--- config.mk ---
export PLATFORM = asap7
export DESIGN_NAME = cache_control
export DESIGN_NICKNAME = d
export VERILOG_FILES = /design/src/rtl/cache_ctrl_pkg.sv /design/src/rtl/cache_control_sat_counter.sv /design/src/rtl/cache_control.sv
export SDC_FILE = /design/constraint.sdc
export NUM_CORES = 1
export LEC_CHECK = 0
export BUFFER_PORTS_ARGS = -buffer_cell BUFx2_ASAP7_75t_R
export CORE_ASPECT_RATIO = 1.25
export CORE_MARGIN = 1
export CORE_UTILIZATION = 41
export CORNER = BC
export DETAILED_ROUTE_END_ITERATION = 12
export PLACE_DENSITY = 0.82
export SLEW_MARGIN = 20
export SYNTH_ARGS = -nofsm -noshare
export SYNTH_HDL_FRONTEND = slang
export SYNTH_HIERARCHICAL = 1
export SYNTH_MINIMUM_KEEP_SIZE = 0
export SYNTH_SLANG_ARGS = --single-unit
--- constraint.sdc ---
# times in ps, capacitances in fF
create_clock -name clk -period 240 [get_ports clk]
set_input_delay 12 -clock clk [delete_from_list [all_inputs] [get_ports clk]]
set_output_delay 12 -clock clk [all_outputs]
set_load 10 [all_outputs]
--- src/rtl/cache_ctrl_pkg.sv ---
// Shared types for the cache controller: FSM states, way encoding and the
// pmem address-source selector values.
package cache_ctrl_pkg;

    typedef enum logic [1:0] {
        IDLE,
        COMPARE,
        WRITEBACK,
        ALLOCATE
    } state_e;

    typedef logic way_t;

    localparam logic ADDR_CPU    = 1'b0;
    localparam logic ADDR_VICTIM = 1'b1;

endpackage

--- src/rtl/cache_control_sat_counter.sv ---
// Saturating up-counter with synchronous clear; holds at all-ones once there.
module sat_counter #(
    parameter int W = 8
) (
    input  logic         clk,
    input  logic         rst_n,
    input  logic         clr,
    input  logic         inc,
    output logic [W-1:0] count
);

    logic [W-1:0] count_q, count_d;

    always_comb begin
        count_d = count_q;
        if (clr) begin
            count_d = '0;
        end else if (inc && (count_q != '1)) begin
            count_d = count_q + W'(1);
        end
    end

    always_ff @(posedge clk or negedge rst_n) begin
        if (!rst_n) begin
            count_q <= '0;
        end else begin
            count_q <= count_d;
        end
    end

    assign count = count_q;

endmodule

--- src/rtl/cache_control.sv ---
// Control FSM for the 2-way, 8-set cache: hit handling, dirty-victim writeback
// and line allocation. Optional performance counters under CACHE_CTRL_PERF_CNT_EN.
module cache_control
    import cache_ctrl_pkg::*;
#(
    parameter int PMEM_TIMEOUT = 255,
    parameter int PERF_W       = 32
) (
    input  logic              clk,
    input  logic              rst_n,
    input  logic              mem_read,
    input  logic              mem_write,
    output logic              mem_resp,
    input  logic              hit0,
    input  logic              hit1,
    input  logic              victim_way,
    input  logic              victim_dirty,
    output logic              lru_load,
    output logic              lru_in,
    output logic              way_sel,
    output logic              data_write,
    output logic              data_load,
    output logic              tag_load,
    output logic              valid_set,
    output logic              dirty_set,
    output logic              dirty_clr,
    output logic              pmem_addr_sel,
    output logic              pmem_read,
    output logic              pmem_write,
    input  logic              pmem_resp,
    output logic              pmem_timeout,
    output logic [PERF_W-1:0] hit_count,
    output logic [PERF_W-1:0] miss_count,
    output logic [PERF_W-1:0] wb_count
);

    localparam int TW = (PMEM_TIMEOUT > 0) ? $clog2(PMEM_TIMEOUT + 1) : 1;

    state_e        state_q, state_d;
    way_t          victim_q, victim_d;
    logic          tmo_q, tmo_d;
    logic          req, hit, waiting, reached;
    way_t          hw;
    logic [TW-1:0] tmo_cnt;

    assign req     = mem_read | mem_write;
    assign hit     = hit0 | hit1;
    assign hw      = hit1 & ~hit0;
    assign waiting = (state_q == WRITEBACK) || (state_q == ALLOCATE);

    always_ff @(posedge clk or negedge rst_n) begin
        if (!rst_n) begin
            state_q  <= IDLE;
            victim_q <= 1'b0;
            tmo_q    <= 1'b0;
        end else begin
            state_q  <= state_d;
            victim_q <= victim_d;
            tmo_q    <= tmo_d;
        end
    end

    // Wait-cycle counter restarts whenever the FSM changes state.
    sat_counter #(.W(TW)) u_tmo_cnt (
        .clk   (clk),
        .rst_n (rst_n),
        .clr   (state_d != state_q),
        .inc   (waiting & ~pmem_resp),
        .count (tmo_cnt)
    );

    assign reached      = (PMEM_TIMEOUT != 0) && (tmo_cnt == TW'(PMEM_TIMEOUT));
    assign tmo_d        = tmo_q | reached;
    assign pmem_timeout = tmo_q | reached;

    always_comb begin
        state_d       = state_q;
        victim_d      = victim_q;
        mem_resp      = 1'b0;
        lru_load      = 1'b0;
        lru_in        = 1'b0;
        way_sel       = 1'b0;
        data_write    = 1'b0;
        data_load     = 1'b0;
        tag_load      = 1'b0;
        valid_set     = 1'b0;
        dirty_set     = 1'b0;
        dirty_clr     = 1'b0;
        pmem_addr_sel = ADDR_CPU;
        pmem_read     = 1'b0;
        pmem_write    = 1'b0;
        unique case (state_q)
            IDLE: begin
                if (req) state_d = COMPARE;
            end
            COMPARE: begin
                if (!req) begin
                    state_d = IDLE;
                end else if (hit) begin
                    mem_resp   = 1'b1;
                    lru_load   = 1'b1;
                    lru_in     = hw;
                    way_sel    = hw;
                    data_write = mem_write;
                    dirty_set  = mem_write;
                    state_d    = IDLE;
                end else begin
                    victim_d = victim_way;
                    state_d  = victim_dirty ? WRITEBACK : ALLOCATE;
                end
            end
            WRITEBACK: begin
                pmem_write    = 1'b1;
                pmem_addr_sel = ADDR_VICTIM;
                way_sel       = victim_q;
                if (pmem_resp) begin
                    dirty_clr = 1'b1;
                    state_d   = ALLOCATE;
                end
            end
            ALLOCATE: begin
                pmem_read     = 1'b1;
                pmem_addr_sel = ADDR_CPU;
                way_sel       = victim_q;
                if (pmem_resp) begin
                    data_load = 1'b1;
                    tag_load  = 1'b1;
                    valid_set = 1'b1;
                    state_d   = COMPARE;
                end
            end
            default: state_d = IDLE;
        endcase
    end

    a_single_way_hit: assert property (@(posedge clk) disable iff (!rst_n)
        !((state_q == COMPARE) && req && hit0 && hit1));

`ifdef CACHE_CTRL_PERF_CNT_EN
    logic recheck_q;
    logic in_cmp;

    // The COMPARE right after an allocation is a re-check, not a new hit.
    always_ff @(posedge clk or negedge rst_n) begin
        if (!rst_n) begin
            recheck_q <= 1'b0;
        end else begin
            recheck_q <= (state_q == ALLOCATE) && pmem_resp;
        end
    end

    assign in_cmp = (state_q == COMPARE) && req;

    sat_counter #(.W(PERF_W)) u_hit_cnt (
        .clk(clk), .rst_n(rst_n), .clr(1'b0),
        .inc(in_cmp & hit & ~recheck_q), .count(hit_count)
    );
    sat_counter #(.W(PERF_W)) u_miss_cnt (
        .clk(clk), .rst_n(rst_n), .clr(1'b0),
        .inc(in_cmp & ~hit), .count(miss_count)
    );
    sat_counter #(.W(PERF_W)) u_wb_cnt (
        .clk(clk), .rst_n(rst_n), .clr(1'b0),
        .inc((state_q == WRITEBACK) & pmem_resp), .count(wb_count)
    );
`else
    assign hit_count  = '0;
    assign miss_count = '0;
    assign wb_count   = '0;
`endif

endmodule

[Yosys cells after proc, flatten, opt, wreduce, memory -nomap -nowiden]
Cells that the tools add are included.
Operators by class
  add/subtract/negate cells: 1
  equal/unequal tests: 6
  mux-type cells: 24
  bitwise logic cells: 8
  reductions and logical operators: 6
Operators with widths (count)
  $mux W8: 2
  $mux W1: 15
  $mux W2: 5
  $add A8 B1 Y8 const B: 1
  $eq A8 B8 Y1 const B: 1
  $ne A8 B8 Y1 const B: 1
  $pmux W2 S4: 1
  $eq A2 B2 Y1 const B: 2
  $not A1 Y1: 3
  $or A1 B1 Y1: 3
  $reduce_and A3 Y1: 1
  $and A1 B1 Y1: 2
  $eq A2 B1 Y1 const B: 1
  $logic_not A2 Y1: 1
  $ne A2 B2 Y1: 1
  $pmux W1 S2: 1
  $reduce_bool A2 Y1: 1
  $reduce_or A2 Y1: 1
  $logic_and A1 B1 Y1: 1
  $logic_or A1 B1 Y1: 1
Word-level totals
  bits in registers: 12
  bits of input ports: 9
  output and inout bits: 110
  word-level logic and storage cells: 49

[Logic depth before layout (Yosys ltp)]
Gate-level depths: netlist of run 1.
  depth in word-level cells: 6
  mapped depth: 5

[Hierarchy]
The synthesis of run 1 kept the hierarchy.
By module, submodules not included
  cache_control: instances 1, cells each 138, area each 11.897 um2, sequential area each 1.516 um2
  sat_counter: instances 1, cells each 47, area each 6.678 um2, sequential area each 3.033 um2

[Worst setup path before layout of run 1]
No wires, ideal clock.
  path type: reg2reg
  start point: reg state_q[1]
  end point: reg u_tmo_cnt.count_q[1], in the netlist u_tmo_cnt/count[1]
  data arrival time: 158.1 ps
  required time: 225.4 ps
  setup slack: 67.3 ps
  cell stages (with the launch flop): 5
  buffers on the path: 0
  cells stage by stage: DFFASRHQNx1 -> NOR2x1 -> OA211x2 -> OR3x1 -> INVx2
Between the ends
  cells in the longest elaborated chain, start to end: 5
Ends and longest elaborated chain
  start: declaration: RTL line cache_control.sv:39  | state_e state_q, state_d;
  start signal: assignment: RTL line cache_control.sv:57  | state_q <= state_d;
  branches (longest 5 deep; another with $mux W8)
  end signal: assignment: RTL line cache_control_sat_counter.sv:27  | count_q <= count_d;
  end: declaration: RTL line cache_control_sat_counter.sv:12  | logic [W-1:0] count_q, count_d;
Several ways; the timed one is not identified.
A chain may end at the register's enable or synchronous reset.

[Final worst setup path of run 1]
  start point: reg state_q[0]
  end point: out way_sel
Between the ends
  cells in the longest elaborated chain, start to end: 3
Ends and longest elaborated chain
  $eq A2 B2 Y1: RTL line cache_control.sv:92  | unique case (state_q)
  $reduce_or A2 Y1 (no source line)
  $pmux W1 S2 (*): RTL line cache_control.sv:92
  end: declaration: RTL line cache_control.sv:20  | output logic way_sel,
Every way passes the cells marked *; elsewhere a longest branch is shown, timed or not.

==> out/metrics.sh, run 1 <==
WL_UM=356
SETUP-VIOLATIONS-FINAL=0
HOLD_SLACK_PS=6.17
WORSTMARGINPINSLEW_PS=58.4
SYNTH_XOR_AREA_SHARE_PCT=0.942
P_SW_SHARE_PCT=65.1
SYNTH_COMB_AREA_LEADER='buffers and inverters'
POST_LAYOUT_NONFILLER_INSTANCES=271
WIRE_LENGTH_OF_THE_FIRST_GLOBAL_ROUTING_PASS_UM=556
CTSROOTBUFFERMASTER='BUFx2'
MIN-DELAY-PATH-CLASS='in -> async'
VIAS=1227
CAP_VIOL_MAX_COUNT=0
INTERNAL_POWER_uW=169
LEAKAGE_uW=0.00682
MAXIMUM_NUMBER_OF_PINS_ON_ONE_NET_BEFORE_GLOBAL_ROUTE_REPAIR=13
INITIAL_CORE_UTIL_PCT=42.5
DRT-M2-WL_UM=118
FINAL.PERIOD_UTILIZATION_PCT=81.1
FINAL_LAYOUT_SIZE_SUFFIX_GT1_SHARE_PCT=23.5
GRT.M4_USAGE_PCT=3.93
FIRST_PASS_ITERS=2
NUMBER_OF_CELLS_AFTER_DETAILED_PLACEMENT=264
RSZ0062_AT_GRT='false'
SYNTH-COMPOUND-AREA-SHARE_PCT=11.1
SWITCHINGPOWER_uW=316
CLOCK_TREE.BUFFER_DEPTH=2
ROWS=27
FINAL_PERIOD_MINUS_WORST_SETUP_SLACK_PS=195
AREA_GROWTH_PCT=5.02
MAX-VDD-IR-DROP_mV=3.34
CRITPATHSLOWESTCELL='DFFASRHQNx1'
CP.REQUIRED_PS=228
CTS_TREE='built'
IOS=119
PWR-SHARE-SEQ_PCT=18.3
SYNTH_TOP_CELLS_BY_COUNT='BUFx2, INVx1, DFFASRHQNx1'
IO_BUFFERS=22
NETS=227
FLOORPLAN.DIE.HEIGHT_UM=9.53
DIE-AREA_UM2=76.4
STANDARD_CELL_CORE_AREA_UM2=43.7
YOSYS.AREA_SHARE.SIMPLE_PCT=18.1
CRIT_FAMILY='flip-flops'
DELAY_CONTRIBUTED_BY_THE_SLOWEST_STAGE_OF_THE_CRITICAL_PATH_PS=60
DP.FINAL_HPWL_UM=313
TOP_USAGE_LAYER_GRT='M2'
GPL.FINAL_WEIGHTED_CONGESTION=0.489
CP-START-KIND='flip-flop'
INSERTION_DELAY_PS=30
SYNTHADDERAREAFRAC_PCT=0
SYNTH_TOP_CELL_AREA_SHARE_PCT=39.6
PATH_MAX_FANOUT=6
SYNTH.YOSYS.WARNINGS=33
OUTCOME='finished clean'
CELLPOWERDENSITY_nW_PER_UM2=24900
TIMING.FMAX_GHz=5.14
SYNTH_AREA_UM2=18.6
DIODE_INSERTION_COUNT_FOR_ANTENNA_REPAIR=0
GRT_UTIL_M3_PCT=8.92
SETUP_TOTAL_NEGATIVE_SLACK_PS=0
SYNTH.DISTINCT_CELLS=31
POST_CTS_REPAIR_RESIZE_COUNT=0
COMBPWRFRAC_PCT=69.1
FINAL_HOLD_VIOL_COUNT=0
CTS-HTREE-LEVELS=1
DATA_ARRIVAL_AT_THE_ENDPOINT_OF_THE_CRITICAL_PATH_PS=183
SYNTHESIS.AREA_PER_INSTANCE_UM2=0.100
FIRST_GLOBAL_VIAS=1276
SYNTH_LARGEST_AREA_CELL='BUFx2'
M4_LENGTH_UM=51
SYNTH_CELLS=185
CLOCK_SKEW_PS=1.80
DR_WL_M3_UM=136
TOP_REG_CELL_SYNTH='DFFASRHQNx1'
DIE_W_UM=8.02
SYNTH.MOST_COMMON_CELL='BUFx2'
FINAL_CORE_UTIL_PCT=44.6
POSTSYNTH.ASYNCRESETSHARE_PCT=100
CLK_PIN_SLEW_WORST_PATHS_PS=17
CP_CELL_SEQUENCE='INVx1 -> AND3x1 -> AO32x1 -> BUFx2'
DRT-VIAS-PER-INSTANCE=4.53
NETLIST_TOP_CELLS_AREA='BUFx2, DFFASRHQNx1, INVx1, AOI211x1, AND2x2'
SLEW_HEADROOM_PCT=81.7
CRITPATHCAPTURETYPE='primary output'
DRT-WIRELENGTH-PER-CELL_UM=1.31
FINAL_ANTENNA_NET_COUNT=0
TRITONCTS.NUM_BUFFERS=3
DRT_DRC_VIOLATIONS_LEFT=0
CRITPATHBUFINV=2
WORSTSETUPPATHTYPE='reg -> out'
CLOCK_SINKS=12
GRT_OVERFLOW=0
TOTAL_ROUTING_USAGE_REPORTED_BY_GLOBAL_ROUTING_PCT=5.77
SYNTH_SEQ_CELLS=12
CLOCK_POWER_SHARE_PCT=12.6
GRT.M2_USAGE_PCT=10.9
DRT-INITIAL-DRC-COUNT=10
YOSYSSEQAREASHARE_PCT=24.5
FINAL-MAX-SLEW-VIOLATION-COUNT=0
-- stage by stage --
stage,setup WS (ps),cell area [µm²],total power (µW)
floorplan,67.3,23.2,426
global placement,60.7,18.9,421
detailed placement,54.4,18.9,423
CTS,45.2,19.5,485
global route,39.2,19.5,498
finish,45.3,19.5,485
-- worst register-to-register path: stages (launching register included) --
cell and delay [ps]:
DFFASRHQNx1 65, NOR2x1 37, AOI21x1 33, INVx1 18, OA211x2 31
-- final cells by class --
cell class | count | area [µm²]
fillers | 258 | 24.2
multi-input cells | 49 | 5.58
tie cells | 108 | 4.72
flip-flops and latches | 12 | 4.55
repair buffers | 25 | 1.82
well taps | 54 | 1.57
inverters | 19 | 0.860
clock buffers | 4 | 0.394
-- timing repair --
item / CTS / global route
hold buffers: 3 / 0
hold endpoints to repair: 13 / 0
setup buffers: 0 / 0
-- worst paths after layout --
path	startpoint	endpoint	slack, ps	cells past startpoint
max in group asynchronous	rst_n	victim_q	224	3
max	state_q[0]	way_sel	45	4
min in group clk	victim_dirty	state_q[0]	11	4
min	rst_n	state_q[1]	6	3
max reg2reg	state_q[1]	u_tmo_cnt/count[3]	53	4
min reg2reg	u_tmo_cnt/count[7]	u_tmo_cnt/count[7]	43	1
-- registers in the layout, summed over array words and instances (netlist names) --
name and cells:
u_tmo_cnt/count 8, state_q 2, tmo_q 1, victim_q 1
-- logic make-up after synthesis --
| group | after synthesis |
|---|---|
| DFF | 12 |
| and+or+nand+nor | 31 |
| buffers and inverters | 121 |
| AOI/OAI and AO/OA | 17 |
| other | 3 |
| xor gates and xnor gates | 1 |
-- per-layer routing --
layer,up-vias,part of all wire (%)
M7,-,0
M6,0,0
M5,0,14
M4,59,14
M3,141,38
M2,588,33
M1,439,-
-- power by group through the flow --
stage / Sequential, µW / Combinational [µW] / Clock [µW]
3_5_place_dp: 90.1 / 333 / 0
5_1_grt: 90.1 / 343 / 64.6
6_report: 88.7 / 335 / 61.3
2_1_floorplan: 85.1 / 341 / 0
3_3_place_gp: 89.8 / 331 / 0
4_1_cts: 88.8 / 334 / 62.4
-- cell usage in the layout (no fill, tap or decap), types with 2 or more instances in the layout --
master	Yosys	routed
DFFASRHQNx1	12	12
AND4x2	2	2
OA211x2	3	3
AO21x1	3	3
AND4x1	2	2
AND2x2	5	5
OR2x2	3	3
AND3x1	4	4
OR3x1	3	3
TIEHIx1	2	12
INVx2	2	2
NOR2x1	4	4
AOI21x1	2	2
OR5x1	2	2
AOI211x1	3	3
INVx1	17	17
OA21x2	2	2
BUFx2	101	28
TIELOx1	1	96
Power figures use the tool's default switching activity.
==> inputs of run 2 (changes only) <==
--- a/config.mk
+++ b/config.mk
@@ -5,13 +5,14 @@
 export SDC_FILE = /design/constraint.sdc
 export NUM_CORES = 1
 export LEC_CHECK = 0
+export ABC_AREA = 1
 export BUFFER_PORTS_ARGS = -buffer_cell BUFx2_ASAP7_75t_R
 export CORE_ASPECT_RATIO = 1.25
 export CORE_MARGIN = 1
-export CORE_UTILIZATION = 41
+export CORE_UTILIZATION = 39
 export CORNER = BC
 export DETAILED_ROUTE_END_ITERATION = 12
-export PLACE_DENSITY = 0.82
+export PLACE_DENSITY = 0.79
 export SLEW_MARGIN = 20
 export SYNTH_ARGS = -nofsm -noshare
 export SYNTH_HDL_FRONTEND = slang
==> constraint.sdc (replaced) <==
# times in ps, capacitances in fF
create_clock -name clk -period 160 [get_ports clk]
set_input_delay 8 -clock clk [delete_from_list [all_inputs] [get_ports clk]]
set_output_delay 8 -clock clk [all_outputs]
set_load 10 [all_outputs]
==> run 2 against run 1 <==
Effect of this change: the flow now finishes with violations (negative setup slack); cell area up 43%; clock power up 5.4%; final cell count is 28% higher; via count grew 24%; area after synthesis grew 12%; worst hold slack got worse by 4.4 ps; register-to-register slack got worse by 84 ps; sequential share of layout area shrank 7.0 points; wire length rose by 22%; flip-flop and latch count is the same.
==> out/metrics.sh, run 2 <==
SYNTHESIS.AREA_PER_INSTANCE_UM2=0.0999  # was 0.100 µm²
CP-START-KIND='flip-flop'  # unchanged
SETUP-VIOLATIONS-FINAL=20  # was 0
CRITPATHMOSTFREQUENTCELL='BUFx6f'
DR_WL_M3_UM=192  # was 136 µm
DRT-VIAS-PER-INSTANCE=4.38  # was 4.53
TIMING.FMAX_GHz=5.20
TOP_REG_CELL_SYNTH='DFFASRHQNx1'  # unchanged
LARGEST_REG_FLOPS=8  # unchanged
RSZ0062_AT_GRT='true'  # was false
NETS=297  # was 227
INSERTION_DELAY_PS=31  # was 30 ps
DIE-AREA_UM2=87.0  # was 76.4 µm²
WORSTSETUPPATHTYPE='reg -> out'  # unchanged
LEAKAGE_uW=0.0159  # was 0.00682 µW
CTSROOTBUFFERMASTER='BUFx2'  # unchanged
FINAL.PERIOD_UTILIZATION_PCT=120
HOLDPATHSTAGES=3
SYNTH.MOST_COMMON_CELL='BUFx2'  # unchanged
FINAL_ANTENNA_NET_COUNT=0  # unchanged
CRITPATHSLOWESTCELL='DFFASRHQNx1'  # unchanged
DRT-WIRELENGTH-PER-CELL_UM=1.26  # was 1.31 µm
FINAL.SETUP.WORST_SLACK_PS=-32.3  # was 45.3 ps
CRITPATHBUFINV=4  # was 2
IO_BUFFERS=22  # unchanged
MOST-COMMON-LAYOUT-CELLS='TIELOx1, BUFx3, BUFx6f, BUFx2, INVx1'  # was TIELOx1, BUFx2, INVx1, DFFASRHQNx1, TIEHIx1
CAP_VIOL_MAX_COUNT=0  # unchanged
CRIT_FAMILY='flip-flops'  # unchanged
SYNTH_CELLS=209  # was 185
CP.REQUIRED_PS=152  # was 228 ps
INITIAL_CORE_UTIL_PCT=39.8  # was 42.5%
VIOLATED_CHECKS='negative setup slack'
CTS_TREE='built'  # unchanged
MAX-VDD-IR-DROP_mV=9.03  # was 3.34 mV
R2R-END='u_tmo_cnt/count[2]'  # was u_tmo_cnt/count[3]
DIE_W_UM=8.54  # was 8.02 µm
WORST-PATH-STAGES=7  # was 4
SYNTH_LARGEST_AREA_CELL='BUFx2'  # unchanged
AREA_GROWTH_PCT=33.2  # was 5.02%
WORST_R2R_PATH_DEPTH=11  # was 4
DIODE_INSERTION_COUNT_FOR_ANTENNA_REPAIR=0  # unchanged
DATA_ARRIVAL_AT_THE_ENDPOINT_OF_THE_CRITICAL_PATH_PS=184  # was 183 ps
NETLIST_TOP_CELLS_AREA='BUFx2, DFFASRHQNx1, NAND2x1, NOR2x1, INVx1'  # was BUFx2, DFFASRHQNx1, INVx1, AOI211x1, AND2x2
GPL.FINAL_WEIGHTED_CONGESTION=0.500  # was 0.489
ROWS=30  # was 27
SYNTH_AREA_UM2=20.9  # was 18.6 µm²
SETUP_TOTAL_NEGATIVE_SLACK_PS=-438  # was 0 ps
SYNTH.DISTINCT_CELLS=29  # was 31
CLOCK_SINKS=12  # unchanged
FINAL_PERIOD_MINUS_WORST_SETUP_SLACK_PS=192
FINAL_COMMON_CELL='TIELOx1'  # unchanged
OUTCOME='finished, violations left'  # was finished clean
DP.FINAL_HPWL_UM=359  # was 313 µm
VIAS=1517  # was 1,227
SYNTH_TOP_CELL_AREA_SHARE_PCT=35.3  # was 39.6%
M4_LENGTH_UM=79  # was 51 µm
WORST_R2R_STARTPOINT='state_q[1]'  # unchanged
FINAL_HOLD_VIOL_COUNT=0  # unchanged
CRITPATHCAPTURETYPE='primary output'  # unchanged
SLEW_HEADROOM_PCT=87.0  # was 81.7%
WORSTMARGINPINSLEW_PS=41.5  # was 58.4 ps
DRT_DRC_VIOLATIONS_LEFT=0  # unchanged
DRT-INITIAL-DRC-COUNT=23  # was 10
FINAL_LAYOUT_SIZE_SUFFIX_GT1_SHARE_PCT=36.0  # was 23.5%
DRT-M2-WL_UM=120  # was 118 µm
CELLPOWERDENSITY_nW_PER_UM2=41700  # was 24,900 nW/µm²
WORST_HOLD_STARTPOINT='victim_way'
FINAL-MAX-SLEW-VIOLATION-COUNT=0  # unchanged
WIRE_LENGTH_OF_THE_FIRST_GLOBAL_ROUTING_PASS_UM=693  # was 556 µm
POSTSYNTH.ASYNCRESETSHARE_PCT=100  # unchanged
CP_CELL_SEQUENCE='INVx4 -> NOR2x2 -> BUFx6f -> BUFx6f -> AND4x2 -> AO21x2 -> BUFx6f'  # was INVx1 -> AND3x1 -> AO32x1 -> BUFx2
STANDARD_CELL_CORE_AREA_UM2=52.5  # was 43.7 µm²
WL_UM=435  # was 356 µm
CLOCK_TREE.BUFFER_DEPTH=2  # unchanged
SYNTH_SEQ_CELLS=12  # unchanged
TRITONCTS.NUM_BUFFERS=3  # unchanged
IOS=119  # unchanged
FIRST_GLOBAL_VIAS=1644  # was 1,276
HOLD_SLACK_PS=1.78  # was 6.17 ps
CLK_PIN_SLEW_WORST_PATHS_PS=17  # about the same
FLOORPLAN.DIE.HEIGHT_UM=10.2  # was 9.53 µm
DELAY_CONTRIBUTED_BY_THE_SLOWEST_STAGE_OF_THE_CRITICAL_PATH_PS=51  # was 60 ps
CTS-HTREE-LEVELS=1  # unchanged
FF2FF_SETUP_SLACK_PS=-31  # was 53 ps
FIRST_PASS_ITERS=2  # unchanged
MAXIMUM_NUMBER_OF_PINS_ON_ONE_NET_BEFORE_GLOBAL_ROUTE_REPAIR=13  # unchanged
CLOCK_SKEW_PS=1.87  # was 1.80 ps
PATH_MAX_FANOUT=3  # was 6
SYNTH.YOSYS.WARNINGS=33  # unchanged
MIN-DELAY-PATH-CLASS='in -> reg'  # was in -> async
TOTAL_ROUTING_USAGE_REPORTED_BY_GLOBAL_ROUTING_PCT=6.23  # was 5.77%
YOSYSSEQAREASHARE_PCT=21.8  # was 24.5%
GRT_OVERFLOW=0  # unchanged
SYNTH_TOP_CELLS_BY_COUNT='BUFx2, INVx1, NAND2x1'  # was BUFx2, INVx1, DFFASRHQNx1
HOLD_EP='victim_q'
[run 2: cell types whose count changed after synthesis, sizes merged, moves of 2 or more]
cell	change
NAND2	+17
NOR2	+9
OAI21	+6
AND2	-3
AOI21	+3
AOI211	-3
INV	+3
OA211	-3
OR3	-3
NAND3	+2
OR5	-2
[run 2: how the worst max path moves through the flow]
stage / from / endpoint
2_1_floorplan: state_q[1] / u_tmo_cnt/count[2]
3_3_place_gp: state_q[0] / u_tmo_cnt/count[2]
3_5_place_dp: state_q[0] / u_tmo_cnt/count[2]
6_report: state_q[1] / way_sel
5_1_grt: state_q[0] / u_tmo_cnt/count[4]
4_1_cts: state_q[1] / way_sel
[run 2: per-layer routing]
layer,global-route usage (%),vias up,part of all wire [%]
M1,-,583,-
M2,9.84,733,28
M3,12.3,147,44
M4,5.63,54,18
M5,3.08,0,9.9
M6,0,0,0
M7,0,-,0
[run 2: worst min-delay path, delay by kind of cell]
| family | cells | cell delay, ps |
|---|---|---|
| buffers and inverters | 2 | 23 |
| AO/OA/AOI/OAI | 1 | 16 |
[run 2: what timing repair did]
action | CTS | global route
hold buffers | 4 | 0
endpoints found under the hold margin | 14 | 0
pin swaps | 3 | 1
gates resized for setup | 58 | 4
setup buffers | 16 | 6
setup endpoints to repair | 22 | 22
[run 2: cell families after synthesis]
family	synth area share, %
AOI/OAI and AO/OA	10.6
and+or+nand+nor	25.2
DFF	21.8
buffers and inverters	40.9
other	0.628
xor gates and xnor gates	0.838
[run 2: cell type report]
type	count	area, µm²
Clock buffer	3	0.219
Fill cell	297	24.7
Inverter	22	1.11
Multi-Input combinational cell	70	7.86
Sequential cell	12	4.55
Tap cell	60	1.75
Tie cell	108	4.72
Timing Repair Buffer	71	7.60
[run 2: where the power goes]
part	total, µW	internal [µW]	leakage, µW	switching (µW)
Clock	64.6	25.5	0.000130	39.1
Sequential	126	108	0.00126	18.0
Combinational	969	389	0.0145	580
[run 2: metrics by stage]
stage / setup slack (ps) / area [µm²] / cells / utilization [%] / total power (µW)
CTS: -33.2 / 27.2 / 341 / 51.9 / 1130
detailed placement: -28.5 / 23.5 / 319 / 44.8 / 872
floorplan: -50.0 / 25.5 / 314 / - / 770
finish: -32.3 / 27.8 / 346 / 53.0 / 1160
global placement: -23.4 / 23.5 / 319 / 44.8 / 868
global route: -38.5 / 27.8 / 346 / 53.0 / 1190
==> inputs of run 3 (changes only) <==
--- a/config.mk
+++ b/config.mk
@@ -7,11 +7,12 @@
 export LEC_CHECK = 0
 export ABC_AREA = 1
 export BUFFER_PORTS_ARGS = -buffer_cell BUFx2_ASAP7_75t_R
-export CORE_ASPECT_RATIO = 1.25
+export CORE_ASPECT_RATIO = 1.4
 export CORE_MARGIN = 1
 export CORE_UTILIZATION = 39
 export CORNER = BC
 export DETAILED_ROUTE_END_ITERATION = 12
+export GPL_ROUTABILITY_DRIVEN = 0
 export PLACE_DENSITY = 0.79
 export SLEW_MARGIN = 20
 export SYNTH_ARGS = -nofsm -noshare
==> run 3 against run 2 <==
Effect of this change: the run still ends with negative setup slack unresolved; combinational power decreased by 7.0%; clock skew increased by 0.82 ps; maximum frequency increased by 0.88%; cell area decreased by 2.7%; core utilization decreased by 0.45 points; clock power increased by 47%; flip-flop and latch count unchanged; global-route usage decreased by 0.075 points; sequential power about the same; via count decreased by 3.0%; setup slack improved by 1.7 ps; largest cell class unchanged; highest routed layer unchanged.
==> out/metrics.sh, run 3 (same netlist as run 2, synthesis figures left out) <==
WORST_R2R_STARTPOINT='state_q[1]'  # unchanged
CLOCK_TREE.BUFFER_DEPTH=2  # unchanged
AREA_GROWTH_PCT=29.6  # was 33.2%
FIRST_GLOBAL_VIAS=1637  # was 1,644
DRT_DRC_VIOLATIONS_LEFT=0  # unchanged
CRITPATHCAPTURETYPE='primary output'  # unchanged
CLOCK_SINKS=12  # unchanged
STANDARD_CELL_CORE_AREA_UM2=51.5  # was 52.5 µm²
SWITCHINGPOWER_uW=627  # was 638 µW
DIE_W_UM=8.18  # was 8.54 µm
MAXIMUM_NUMBER_OF_PINS_ON_ONE_NET_BEFORE_GLOBAL_ROUTE_REPAIR=13  # unchanged
SETUP_TOTAL_NEGATIVE_SLACK_PS=-338  # was -438 ps
WORST_R2R_PATH_DEPTH=10  # was 11
FF2FF_SETUP_SLACK_PS=-29  # was -31 ps
TOTAL_ROUTING_USAGE_REPORTED_BY_GLOBAL_ROUTING_PCT=6.15  # was 6.23%
LEAKAGE_uW=0.0148  # was 0.0159 µW
POST_LAYOUT_NONFILLER_INSTANCES=345  # was 346
NFILLCELLS=279  # was 297
CLOCK_POWER_SHARE_PCT=8.5  # was 5.6%
CRITPATHSLOWESTCELL='DFFASRHQNx1'  # unchanged
IOS=119  # unchanged
MIN-DELAY-PATH-CLASS='in -> reg'  # unchanged
LARGEST_REG_FLOPS=8  # unchanged
M4_LENGTH_UM=83  # was 79 µm
FINAL-MAX-SLEW-VIOLATION-COUNT=0  # unchanged
FINAL.SETUP.WORST_SLACK_PS=-30.6  # was -32.3 ps
WIRE_LENGTH_OF_THE_FIRST_GLOBAL_ROUTING_PASS_UM=686  # was 693 µm
VIAS=1471  # was 1,517
FINAL_CORE_UTIL_PCT=52.5  # was 53.0%
CLOCK_SKEW_PS=2.69  # was 1.87 ps
CELLPOWERDENSITY_nW_PER_UM2=41400  # was 41,700 nW/µm²
R2R-END='u_tmo_cnt/count[2]'  # unchanged
CAP_VIOL_MAX_COUNT=0  # unchanged
FINAL.PERIOD_UTILIZATION_PCT=119  # was 120%
CTSROOTBUFFERMASTER='BUFx2'  # unchanged
DP.FINAL_HPWL_UM=363  # was 359 µm
DATA_ARRIVAL_AT_THE_ENDPOINT_OF_THE_CRITICAL_PATH_PS=183  # was 184 ps
DIE-AREA_UM2=87.2  # was 87.0 µm²
CP_CELL_SEQUENCE='INVx4 -> NOR2x2 -> BUFx3 -> AND4x2 -> AO21x2 -> BUFx6f'  # was INVx4 -> NOR2x2 -> BUFx6f -> BUFx6f -> AND4x2 -> AO21x2 -> BUFx6f
FINAL_HOLD_VIOL_COUNT=0  # unchanged
CLK_PIN_SLEW_WORST_PATHS_PS=19  # was 17 ps
CP.REQUIRED_PS=152  # about the same
NUMBER_OF_CELLS_AFTER_DETAILED_PLACEMENT=318  # was 319
TOP_LAYER_USED='M5'  # unchanged
PATH_MAX_FANOUT=4  # was 3
PWR-SHARE-SEQ_PCT=11.1  # was 10.8%
FINAL_COMMON_CELL='TIELOx1'  # unchanged
INTERNAL_POWER_uW=493  # was 522 µW
OUTCOME='finished, violations left'  # unchanged
CTS_TREE='built'  # unchanged
GRT_OVERFLOW=0  # unchanged
DIODE_INSERTION_COUNT_FOR_ANTENNA_REPAIR=0  # unchanged
INITIAL_CORE_UTIL_PCT=40.5  # was 39.8%
DR_WL_M3_UM=202  # was 192 µm
SETUP-VIOLATIONS-FINAL=18  # was 20
PLACEDINSTANCEAREA_UM2=23.4  # was 23.5 µm²
DRT-INITIAL-DRC-COUNT=9  # was 23
FINAL_LAYOUT_SIZE_SUFFIX_GT1_SHARE_PCT=34.6  # was 36.0%
WORSTMARGINPINSLEW_PS=40.0  # was 41.5 ps
FINAL_ANTENNA_NET_COUNT=0  # unchanged
MOST-COMMON-LAYOUT-CELLS='TIELOx1, BUFx3, BUFx2, BUFx6f, INVx1'  # was TIELOx1, BUFx3, BUFx6f, BUFx2, INVx1
DELAY_CONTRIBUTED_BY_THE_SLOWEST_STAGE_OF_THE_CRITICAL_PATH_PS=52  # was 51 ps
ENDPOINT='way_sel'  # unchanged
WORSTSETUPPATHTYPE='reg -> out'  # unchanged
FIRST_PASS_ITERS=2  # unchanged
STARTPOINT='state_q[1]'  # unchanged
INSERTION_DELAY_PS=31  # about the same
IO_BUFFERS=22  # unchanged
WL_UM=440  # was 435 µm
FLOORPLAN.DIE.HEIGHT_UM=10.7  # was 10.2 µm
DRT-VIAS-PER-INSTANCE=4.26  # was 4.38
P_SW_SHARE_PCT=56.0  # was 55.0%
HOLD_SLACK_PS=8.46  # was 1.78 ps
SLEW_HEADROOM_PCT=87.5  # was 87.0%
FINAL_PERIOD_MINUS_WORST_SETUP_SLACK_PS=191  # was 192 ps
DRT-M2-WL_UM=121  # was 120 µm
CTS-HTREE-LEVELS=1  # unchanged
RSZ0062_AT_GRT='true'  # unchanged
MAX-VDD-IR-DROP_mV=8.22  # was 9.03 mV
ROWS=31  # was 30
COMBPWRFRAC_PCT=80.5  # was 83.6%
TIMING.FMAX_GHz=5.25  # was 5.20 GHz
TRITONCTS.NUM_BUFFERS=3  # unchanged
DESIGN_AREA_UM2=27.1  # was 27.8 µm²
NETS=293  # was 297
DRT-WIRELENGTH-PER-CELL_UM=1.28  # was 1.26 µm
VIOLATED_CHECKS='negative setup slack'  # unchanged
CP-START-KIND='flip-flop'  # unchanged
==> run 3: per-stage QoR <==
stage                     total power [µW]  setup slack, ps
after floorplan                        770            -50.0
after global placement                 861            -23.0
after detailed placement               864            -25.2
after CTS                             1090            -29.1
after global routing                  1150            -36.4
final                                 1120            -30.6
==> run 3: worst max-delay path, delay by kind of cell, from the launching register on <==
family / cells / cell delay, ps
AO/OA/AOI/OAI: 1 / 14
AND/OR/NAND/NOR: 2 / 39
buffers and inverters: 3 / 44
flip-flops: 1 / 52
==> run 3: power by group through the flow <==
stage | logic [µW] | registers, µW | clock network [µW]
global placement | 733 | 128 | 0
finish | 901 | 124 | 94.8
detailed placement | 736 | 128 | 0
CTS | 872 | 124 | 94.6
global route | 925 | 125 | 98.9
floorplan | 637 | 133 | 0
==> run 3: worst min path at each step <==
| stage | from | to | slack [ps] | cells after the start |
|---|---|---|---|---|
| floorplan | rst_n | state_q[0] | -9 | 0 |
| global placement | rst_n | u_tmo_cnt/count[6] | 13 | 1 |
| detailed placement | rst_n | u_tmo_cnt/count[6] | 13 | 1 |
| CTS | victim_way | victim_q | 0.3 | 3 |
| global route | pmem_resp | state_q[1] | 9 | 4 |
| finish | pmem_resp | state_q[1] | 8 | 4 |
==> run 3: what timing repair did <==
action                                  CTS  global route
hold buffers                              6             1
resized for setup                        39            10
endpoints found under the setup margin   21            22
hold endpoints to repair                 15             1
pin swaps                                 2             3
setup buffers                            16             2
==> run 3: area by class of cell <==
type                       count  area, µm²  area share (%)
inverter                      22       1.09            4.04
clock buffer                   4      0.394            1.45
multi-input combinational     70       7.84            29.0
timing repair buffer          67       6.65            24.6
tap                           62       1.81            6.68
sequential                    12       4.55            16.8
tie                          108       4.72            17.5
==> run 3: metal layers <==
layer / up-vias / GRT usage, %
M7: - / 0
M6: 0 / 0
M5: 0 / 2.50
M4: 47 / 6.50
M3: 145 / 12.4
M2: 703 / 9.16
M1: 576 / -
